===== config.mk =====
export PLATFORM = asap7
export DESIGN_NAME = fold_grp_issue
export DESIGN_NICKNAME = d
export VERILOG_FILES = /design/src/rtl/fold_grp_issue.sv
export SDC_FILE = /design/constraint.sdc
export NUM_CORES = 1
export LEC_CHECK = 0
export BUFFER_PORTS_ARGS = -buffer_cell BUFx2_ASAP7_75t_R
export CORE_MARGIN = 1
export CORE_UTILIZATION = 40
export CORNER = WC
export CTS_BUF_LIST = BUFx4_ASAP7_75t_R
export CTS_CLUSTER_SIZE = 16
export DETAILED_ROUTE_END_ITERATION = 12
export PLACE_DENSITY = 0.65
export SETUP_SLACK_MARGIN = 10.0
export SYNTH_ARGS = -nofsm -noshare
export SYNTH_HDL_FRONTEND = slang
export SYNTH_SLANG_ARGS = --single-unit

===== constraint.sdc =====
# times in ps, capacitances in fF
create_clock -name clk -period 1060 [get_ports clk]
set_input_delay 53 -clock clk [delete_from_list [all_inputs] [get_ports clk]]
set_output_delay 53 -clock clk [all_outputs]
set_load 3 [all_outputs]

===== src/rtl/fold_grp_issue.sv =====
// fold_grp_issue: buffers up to 4 decoded fold types/lengths and issues the longest legal fold group at the head
// Ports: clk, reset_l (async active-low), flush (drop all entries);
//   in_valid/in_ready/in_type/in_len push side; grp_valid/grp_ready/grp_cnt/grp_len/grp_types issue side.
// Macro FOLD_QUAD_EN enables the 4-wide LV LV OP MEM fold; when undefined the widest group is 3.
module fold_grp_issue #(
  parameter int DEPTH = 4,
  parameter int WAIT_MAX = 2
) (
  input  logic        clk,
  input  logic        reset_l,
  input  logic        flush,
  input  logic        in_valid,
  output logic        in_ready,
  input  logic [5:0]  in_type,
  input  logic [2:0]  in_len,
  output logic        grp_valid,
  input  logic        grp_ready,
  output logic [2:0]  grp_cnt,
  output logic [4:0]  grp_len,
  output logic [23:0] grp_types
);
  localparam logic [5:0] NF = 6'd1, LV = 6'd2, OP = 6'd4, BG2 = 6'd8, BG1 = 6'd16, MEM = 6'd32;
  localparam int HW = $clog2(WAIT_MAX + 1);
`ifdef FOLD_QUAD_EN
  localparam bit QUAD = 1'b1;
`else
  localparam bit QUAD = 1'b0;
`endif
  typedef enum logic {EVAL, PRESENT} state_t;
  state_t state, state_nxt;
  logic [5:0] typ_q [DEPTH];
  logic [2:0] len_q [DEPTH];
  logic [1:0] rd_ptr, wr_ptr;
  logic [2:0] count;
  logic [HW-1:0] hold_cnt;
  logic [5:0] t [4];
  logic [2:0] l [4];
  logic [5:0] in_san;
  logic push, pop, hold, latch, ext, m2, m3, m4;
  logic [2:0] best;
  logic [4:0] sum;
  logic [23:0] types;
  assign in_ready = count < 3'd4;
  assign push = in_valid & in_ready;
  assign in_san = (in_type != 6'd0 && (in_type & (in_type - 6'd1)) == 6'd0) ? in_type : NF;
  always_comb begin
    // Slots beyond count read as zero so they can never satisfy a pattern.
    for (int i = 0; i < 4; i++) begin
      t[i] = (3'(i) < count) ? typ_q[rd_ptr + 2'(i)] : 6'd0;
      l[i] = (3'(i) < count) ? len_q[rd_ptr + 2'(i)] : 3'd0;
    end
    m4 = QUAD && t[0] == LV && t[1] == LV && t[2] == OP && t[3] == MEM;
    m3 = (t[0] == LV && t[1] == LV && (t[2] == OP || t[2] == BG2)) || (t[0] == LV && t[1] == OP && t[2] == MEM);
    m2 = (t[0] == LV && (t[1] == OP || t[1] == BG1 || t[1] == BG2 || t[1] == MEM)) || (t[0] == OP && t[1] == MEM);
    best = m4 ? 3'd4 : m3 ? 3'd3 : m2 ? 3'd2 : 3'd1;
    // Present entries are a strict prefix of some longer pattern; a full FIFO can never grow.
    ext = (count == 3'd1 && (t[0] == LV || t[0] == OP))
       || (count == 3'd2 && t[0] == LV && (t[1] == LV || t[1] == OP))
       || (QUAD && count == 3'd3 && t[0] == LV && t[1] == LV && t[2] == OP);
    sum = 5'd0;
    types = 24'd0;
    for (int i = 0; i < 4; i++) begin
      sum = sum + ((3'(i) < best) ? 5'(l[i]) : 5'd0);
      types[6*i +: 6] = (3'(i) < best) ? t[i] : 6'd0;
    end
    hold = state == EVAL && count != 3'd0 && ext && hold_cnt < HW'(WAIT_MAX);
    latch = state == EVAL && count != 3'd0 && !hold;
    pop = state == PRESENT && grp_ready;
    state_nxt = flush ? EVAL : latch ? PRESENT : pop ? EVAL : state;
  end
  always_ff @(posedge clk)
    if (push && !flush) begin
      typ_q[wr_ptr] <= in_san;
      len_q[wr_ptr] <= in_len;
    end
  always_ff @(posedge clk or negedge reset_l)
    if (!reset_l) begin
      state <= EVAL;
      rd_ptr <= 2'd0;
      wr_ptr <= 2'd0;
      count <= 3'd0;
      hold_cnt <= '0;
      grp_valid <= 1'b0;
      grp_cnt <= 3'd0;
      grp_len <= 5'd0;
      grp_types <= 24'd0;
    end else begin
      state <= state_nxt;
      if (flush) begin
        rd_ptr <= 2'd0;
        wr_ptr <= 2'd0;
        count <= 3'd0;
        hold_cnt <= '0;
        grp_valid <= 1'b0;
      end else begin
        if (push) wr_ptr <= wr_ptr + 2'd1;
        if (pop) rd_ptr <= rd_ptr + grp_cnt[1:0];
        count <= count + 3'(push) - (pop ? grp_cnt : 3'd0);
        // A fresh arrival restarts the wait so a back-to-back burst can complete the full fold.
        hold_cnt <= pop ? '0 : hold ? (push ? '0 : hold_cnt + 1'b1) : hold_cnt;
        grp_valid <= latch | (grp_valid & !pop);
        if (latch) begin
          grp_cnt <= best;
          grp_len <= sum;
          grp_types <= types;
        end
      end
    end
endmodule

# == Word-level counts from Yosys, hierarchy flattened ==
# Memory sizes are Yosys's and may differ from the RTL's.
# Index checks and enable logic that the tools add are counted.
# totals
regBits,43
ramBits,36
input_bits,14
output_inout_bits,34
word_cells,122
n_memories,2
# classes
addsub,12
magnitude_cmp,10
eq_ne,12
n_mux,35
n_bitwise,6
n_reduce_logical,36
# memory_table
name,words,width,rd,rd_clocked_by_memory_dff,write_ports,line,text
typ_q,4,6,4,0,1,31,logic [5:0] typ_q [DEPTH];
len_q,4,3,4,0,1,32,logic [2:0] len_q [DEPTH];
# ops
cell,n
$mux W6,9
$mux W3,10
$mux W2,10
$eq A6 B3 Y1 const B,3
$logic_and A1 B1 Y1,16
$eq A6 B2 Y1 const B,2
$eq A6 B4 Y1 const B,2
$eq A6 B6 Y1 const B,2
$logic_or A1 B1 Y1,9
$reduce_bool A3 Y1,3
$add A2 B1 Y2 const B,3
$and A6 B6 Y6,1
$eq A6 B5 Y1 const B,1
$logic_not A6 Y1,1
$lt A1 B3 Y1 const A,2
$lt A2 B3 Y1 const A,2
$mux W1,6
$reduce_bool A6 Y1,1
$sub A6 B1 Y6 const B,1
$add A4 B3 Y5,1
$add A5 B3 Y5,1
$add A2 B2 Y2 const B,2
$add A3 B3 Y4,1
$lt A1 B2 Y1 const A,2
other kinds (14),20

# == Depth between registers and ports, before layout ==
# Gate-level depths: netlist of the first run.
# An unclocked memory read counts as a cell.
# depth
word_depth,16
mapped_depth,16

# == Least setup slack after synthesis of the first run ==
# No wires, ideal clock.
# synth_timing
path_kind,register to register
from,reg rd_ptr[0]
to,reg grp_len[3]
arrival_time_ps,812.7
t_required_ps,1025.7
path_slack_ps,213.0
stages_incl_launch_ff,16
synth_period_minus_slack_ps,847.0
cell_sequence,DFFASRHQNx1 > BUFx2 > BUFx2 > OA211x2 > AO21x1 > OR3x1 > OR5x1 > NAND3x1 > AO21x1 > OA21x2 > FAx1 > NOR2x1 > FAx1 > XOR2x2 > OR3x1 > OA21x2
# synth_between
elab_chain_len,16
word_cells_on_any_way,58
classes_between,6 x add/sub; 4 x order compare; 10 x eq/ne; 13 x mux; 23 x reduce/logical; 2 x memory
# synth_rtl
item,line,text
from (decl),33,"logic [1:0] rd_ptr, wr_ptr;"
from (signal assigned),97,if (pop) rd_ptr <= rd_ptr + grp_cnt[1:0];
$add A2 B1 Y2,"49, 50",
$mem_v2 Z4 W6,-,
$mux W6,49,t[i] = (3'(i) < count) ? typ_q[rd_ptr + 2'(i)] : 6'd0;
$eq A6 B3 Y1 / $eq A6 B5 Y1 (equally long branches),"53, 54, 58",
$logic_or A1 B1 Y1 (3 in a row),54,m2 = (t[0] == LV && (t[1] == OP || t[1] == BG1 || t[1] == BG2 || t[1] == MEM)) || (t[0] == OP && t[1] == MEM);
$logic_and A1 B1 Y1,54,
$logic_or A1 B1 Y1,54,
$mux W2 (2 in a row),55,best = m4 ? 3'd4 : m3 ? 3'd3 : m2 ? 3'd2 : 3'd1;
$lt A1 B2 Y1,63,sum = sum + ((3'(i) < best) ? 5'(l[i]) : 5'd0);
$mux W3,63,
$add A3 B3 Y4,63,
$add A4 B3 Y5,63,
$add A5 B3 Y5,63,
to (signal assigned),104,grp_len <= sum;
to (decl),19,"output logic [4:0] grp_len,"
# Parallel ways exist; a longest one is shown, timed or not.
# A chain may end at the register's enable or synchronous reset.

# == Worst setup path after layout of the first run ==
# Same ends and word-level chain as after synthesis.

==> results of run 1 <==
path summary, 6_finish.rpt:
kind                       slack (ps)           end        from
setup / recovery                  127    grp_len[3]   rd_ptr[0]
hold / removal                     15     wr_ptr[0]     reset_l
setup reg to reg                  127    grp_len[3]   rd_ptr[0]
hold reg to reg                    84    grp_len[4]  grp_len[4]
max in group asynchronous         984  grp_types[7]     reset_l
min in group clk                   18   typ_q[0][2]  in_type[2]
routing by layer:
layer | share of wire [%] | vias up | GRT usage (%)
M7 | 0 | - | 0
M2 | 43 | 2729 | 17.35
M1 | - | 1953 | -
M4 | 6.6 | 39 | 1.670
M5 | 3.0 | 0 | 2.554
M3 | 47 | 222 | 14.09
M6 | 0 | 0 | 0
cell families after synthesis:
kind of cell	synth area share (%)
xor gates and xnor gates	4.213
buffers and inverters	9.362
DFF	33.02
other	0.1277
AOI/OAI and AO/OA	25.30
and+or+nand+nor	26.49
adders and majority gates	1.489
metrics by stage:
step | hold slack, ps | instances
after global placement | 82.95 | 701
after global routing | 13.90 | 720
final | 15.46 | 720
after detailed placement | 84.34 | 701
after floorplan | 24.75 | 606
after CTS | 14.54 | 720
power by group through the flow:
| stage | Clock, mW | Sequential, mW | Combinational, mW |
|---|---|---|---|
| after floorplan | 0 | 0.116 | 0.180 |
| after global placement | 0 | 0.120 | 0.201 |
| after detailed placement | 0 | 0.120 | 0.203 |
| after CTS | 0.0367 | 0.118 | 0.203 |
| after global routing | 0.0384 | 0.120 | 0.214 |
| final | 0.0360 | 0.118 | 0.203 |
cell usage in the layout, fill, tap and decap left out, types with 2 or more instances in the layout:
| cell type | instances |
|---|---|
| XNOR2x2 | 13 |
| AOI21x1 | 9 |
| BUFx2 | 45 |
| AND3x1 | 18 |
| AND4x1 | 9 |
| AND5x1 | 4 |
| OR4x1 | 15 |
| DFFHQNx1 | 36 |
| TIEHIx1 | 32 |
| XOR2x2 | 5 |
| NOR2x1 | 15 |
| NAND3x1 | 2 |
| NAND2x1 | 68 |
| OA211x2 | 39 |
| AND2x2 | 32 |
| INVx1 | 72 |
| TIELOx1 | 11 |
| BUFx4 | 10 |
| OA21x2 | 72 |
| DFFASRHQNx1 | 32 |
| FAx1 | 5 |
| AO31x2 | 3 |
| AO21x1 | 23 |
| OAI21x1 | 8 |
| OR2x2 | 10 |
| OR5x1 | 2 |
| OR3x1 | 23 |
| INVx3 | 4 |
registers in the layout, summed over array words and instances, names as in the netlist:
signal / count
grp_cnt: 2
hold_cnt: 2
rd_ptr: 2
len_q: 12
wr_ptr: 2
grp_types: 14
grp_valid: 1
typ_q: 24
state: 1
grp_len: 5
count: 3
layout make-up:
class / instances / area (um2) / area share (%)
Multi-Input combinational cell: 380 / 39.40 / 52.77
Sequential cell: 68 / 22.63 / 30.31
Timing Repair Buffer: 46 / 3.397 / 4.551
Inverter: 72 / 3.149 / 4.219
Tap cell: 96 / 2.799 / 3.750
Tie cell: 43 / 1.881 / 2.520
Clock buffer: 10 / 1.021 / 1.367
Clock inverter: 5 / 0.3791 / 0.5078
==> results.yml, run 1 <==
placement:
  gp_congestion: 0.5512
  portBuffers: 36
  hpwl_um: 1026
  place_area_um2: 72.96
  dp_slack_ps: 138.6
critical_path:
  startpoint_type: "flip-flop"
  critical_path.top_delay_family: "simple AND/OR/NAND/NOR gates"
  critPathSlowestCell: "FAx1"
  cp_num_buf_inv: 1
  max_stage_delay_ps: 102
  critical_path_required_ps: 1125
  arrival_ps: 998
  path_class: "reg2reg"
  cp-end-kind: "flip-flop"
  critical_path_depth: 15
  cpMostUsedCell: "OA21x2"
  critPathMaxFanout: 76
  reg2reg_depth: 15
  path_cells: "BUFx5 -> NAND2x1 -> OA211x2 -> OA21x2 -> OR2x2 -> OR5x1 -> NAND3x1 -> AO21x1 -> OA21x2 -> FAx1 -> NOR2x1 -> FAx1 -> XOR2x2 -> OR3x1 -> OA21x2"
sta:
  slew_headroom_pct: 17.86
  skew_ps: 6.659
  finalHoldViolCount: 0
  rsz0062_at_grt: "no"
  maxSlewViolCount: 0
  setup_tns_ps: 0
  finalCriticalPeriod_ps: 932.8
  setup_slack_ps: 127.2
  fin_crit_sh_pct: 88.00
  fmax_mhz: 1072
  setup_viol: 0
  worst_pin_slew_ps: 262.8
cts:
  root_buffer: "BUFx4"
  htree_levels: 3
  cts_buffer_depth: 2
  cts_setup_buffers: 0
  ctsHoldBuffers: 4
  cts_buffers: 9
  clk_pin_slew_worst_paths_ps: 34
  clock-sinks: 68
  clk_latency_ps: 93
  cts_resized: 0
  cts_tree: "built"
floorplan:
  pin_count: 48
  die-area_um2: 227.6
  core-area_um2: 168.7
  die_h_um: 15.09
  die_w_um: 15.09
  initial_utilization_pct: 40.63
  rows: 48
worst_hold_path:
  holdCritPathClass: "in2async"
synth:
  yosysWarnings: 1
  synth-main-ff-cell: "DFFHQNx1"
  synth_top_cell_by_area: "DFFASRHQNx1"
  ys_types: 33
  synth_area_per_cell_um2: 0.1213
  netlist_top_cells_count: "INVx1, OA21x2, NAND2x1"
  ys_seq_elements: 68
  yosysSeqAreaShare_pct: 33.02
  async_flop_share_pct: 47.06
  synth_area_um2: 68.53
  syn_inst: 565
  yosys-top-cells-area: "DFFASRHQNx1, DFFHQNx1, OA21x2"
  synth_top_area_share_pct: 17.70
power:
  p_int_uw: 214.7
  leakage_nw: 814.1
  p_total_uw: 356.9
  p_seq_share_pct: 33.0
  p_clk_share_pct: 10.1
  ir_drop_v: 0.0009181
  p_comb_share_pct: 56.9
  cellPowerDensity_nw_per_um2: 4782
  swShare_pct: 39.62
  switching_power_uw: 141.4
run:
  drv_cap: 0
route:
  wl_m3_um: 624
  vias: 4943
  drt-total-wl_um: 1328
  routedWlPerCell_um: 1.844
  first_pass_iters: 4
  m2Wirelength_um: 575
  routed-wl-m4_um: 87
  drc_errors: 0
  ant_nets: 0
  drt-vias-per-instance: 6.865
  drt_iter0_drc: 133
global_routing:
  grt_max_degree: 77
  overflow: 0
  grt_pass1_vias: 4616
  grt_pass1_wl_um: 2193
  grt.total_usage_pct: 7.305
status:
  status: "finished, final reports clean"
cells_and_area:
  nets: 639
  n_antenna_cell: 0
  stdcell_area_um2: 74.65
  drive_above_1_share_pct: 38.30
  fillers: 868
  area_growth_pct: 8.936
  final_util_pct: 44.26
Power figures use the tool's default switching activity.
==> run 2, diff against run 1 <==
==> constraint.sdc (replaced) <==
# times in ps, capacitances in fF
create_clock -name clk -period 960 [get_ports clk]
set_input_delay 48 -clock clk [delete_from_list [all_inputs] [get_ports clk]]
set_output_delay 48 -clock clk [all_outputs]
set_load 3 [all_outputs]
==> results.yml, run 2 (synthesis results as in run 1) <==
sta:
  finalCriticalPeriod_ps: 908.2
  worst_pin_slew_ps: 257.6
  fmax_mhz: 1101
  fin_crit_sh_pct: 94.60
  maxSlewViolCount: 0
  skew_ps: 5.808
  setup_viol: 0
  finalHoldViolCount: 0
  rsz0062_at_grt: "no"
  setup_slack_ps: 51.80
  setup_tns_ps: 0
  slew_headroom_pct: 19.50
cts:
  clk_pin_slew_worst_paths_ps: 32
  cts_buffer_depth: 2
  cts_buffers: 9
  cts_tree: "built"
  clk_latency_ps: 93
  root_buffer: "BUFx4"
  htree_levels: 3
  clock-sinks: 68
  cts_resized: 0
power:
  p_seq_share_pct: 32.9
  switching_power_uw: 156.2
  p_clk_share_pct: 10.4
  p_total_uw: 395.5
  ir_drop_v: 0.001089
  p_comb_share_pct: 56.7
  p_int_uw: 238.5
  swShare_pct: 39.49
  cellPowerDensity_nw_per_um2: 5280
  leakage_nw: 821.1
critical_path:
  arrival_ps: 974
  cp-end-kind: "flip-flop"
  critical_path_required_ps: 1026
  startpoint_type: "flip-flop"
  critPathMaxFanout: 53
  ff2ff_setup_slack_ps: 52
  r2r-start: "rd_ptr[0]"
  path_class: "reg2reg"
  startpoint: "rd_ptr[0]"
  reg2reg_depth: 15
  r2r-end: "grp_len[3]"
global_routing:
  overflow: 0
  grt_max_degree: 54
  grt.total_usage_pct: 7.112
  grt_pass1_wl_um: 2094
  grt_pass1_vias: 4357
cells_and_area:
  nets: 640
  ff_latch_area_um2: 22.63
  fillers: 863
  regMostFlops: "typ_q"
  drive_above_1_share_pct: 38.50
  reg_top3: "typ_q x24, grp_types x14, len_q x12"
  area_growth_pct: 9.298
  final_cell_mix: "INVx1, OA21x2, NAND2x1"
  multiInputGateArea_um2: 39.40
  n_antenna_cell: 0
  largest_reg_flops: 24
route:
  ant_nets: 0
  routedWlPerCell_um: 1.802
  drt_iter0_drc: 123
  drc_errors: 0
  vias: 4864
  drt-total-wl_um: 1301
  drt-vias-per-instance: 6.737
  m2Wirelength_um: 569
  routed-wl-m4_um: 79
  wl_m3_um: 618
  first_pass_iters: 4
floorplan:
  die-area_um2: 227.6
  die_h_um: 15.09
  rows: 48
  core-area_um2: 168.7
  initial_utilization_pct: 40.63
  die_w_um: 15.09
  pin_count: 48
status:
  status: "finished, final reports clean"
placement:
  portBuffers: 36
  gp_congestion: 0.5671
  dp_slack_ps: 51.57
  hpwl_um: 1011
run:
  drv_cap: 0
worst_hold_path:
  holdCritPathClass: "in2async"
[run 2: cell count changes in the layout (fill, tap and decap cells not counted)]
cell / change
BUFx2: -1
BUFx3: +1
BUFx4: +1
BUFx6f: +1
INVx2: +1
INVx3: -1
[run 2: layer usage]
metal  vias to the layer above  global-route usage, %  share of wire, %
M1                        1957                      -                 -
M2                        2679                  17.07                44
M3                         188                  13.34                48
M4                          40                  2.053               6.1
M5                           0                  2.319               2.7
M6                           0                      0                 0
M7                           -                      0                 0
[run 2: repair_timing]
item | 4_1_cts | 5_1_grt
endpoints found under the hold margin | 41 | 0
setup buffers | 0 | 0
hold buffers | 4 | 0
[run 2: layout make-up]
class                   count  area share, %
tie cells                  43          2.511
multi-input cells         380          52.60
flip-flops and latches     68          30.21
repair buffers             47          4.750
clock inverters             5         0.4867
inverters                  72          4.205
clock buffers              11          1.499
well taps                  96          3.738
[run 2: power by group through the flow]
| stage | logic [mW] | registers, mW | clock network (mW) |
|---|---|---|---|
| finish | 0.224 | 0.130 | 0.0412 |
| global route | 0.236 | 0.132 | 0.0441 |
| CTS | 0.225 | 0.130 | 0.0422 |
| detailed placement | 0.224 | 0.132 | 0 |
| global placement | 0.222 | 0.132 | 0 |
| floorplan | 0.199 | 0.128 | 0 |
[run 2: critical path: stages, from the launching register on]
cell and delay, ps:
DFFASRHQNx1 103, BUFx6f 63, OR2x2 52, OAI21x1 12, AO21x1 67, XNOR2x2 70
OR5x1 83, NAND3x1 33, AO21x1 42, OA21x2 44, FAx1 111, NOR2x1 41
FAx1 41, XOR2x2 59, OR3x1 23, OA21x2 31
[run 2: metrics by stage]
step	hold WS [ps]	cell area [um2]	util (%)	cells
after global placement	83.56	73.12	43.35	702
after detailed placement	83.79	73.12	43.35	702
after CTS	7.303	74.90	44.41	722
after floorplan	19.75	70.32	-	606
final	10.48	74.90	44.41	722
after global routing	8.051	74.90	44.41	722
[run 2: how the worst max path moves through the flow]
stage / slack [ps] / endpoint / cells after the start
after floorplan: 113 / grp_len[3] / 15
after global placement: 81 / grp_len[3] / 15
after detailed placement: 52 / grp_len[3] / 15
after CTS: 51 / grp_len[3] / 15
after global routing: 25 / grp_len[3] / 15
final: 52 / grp_len[3] / 15
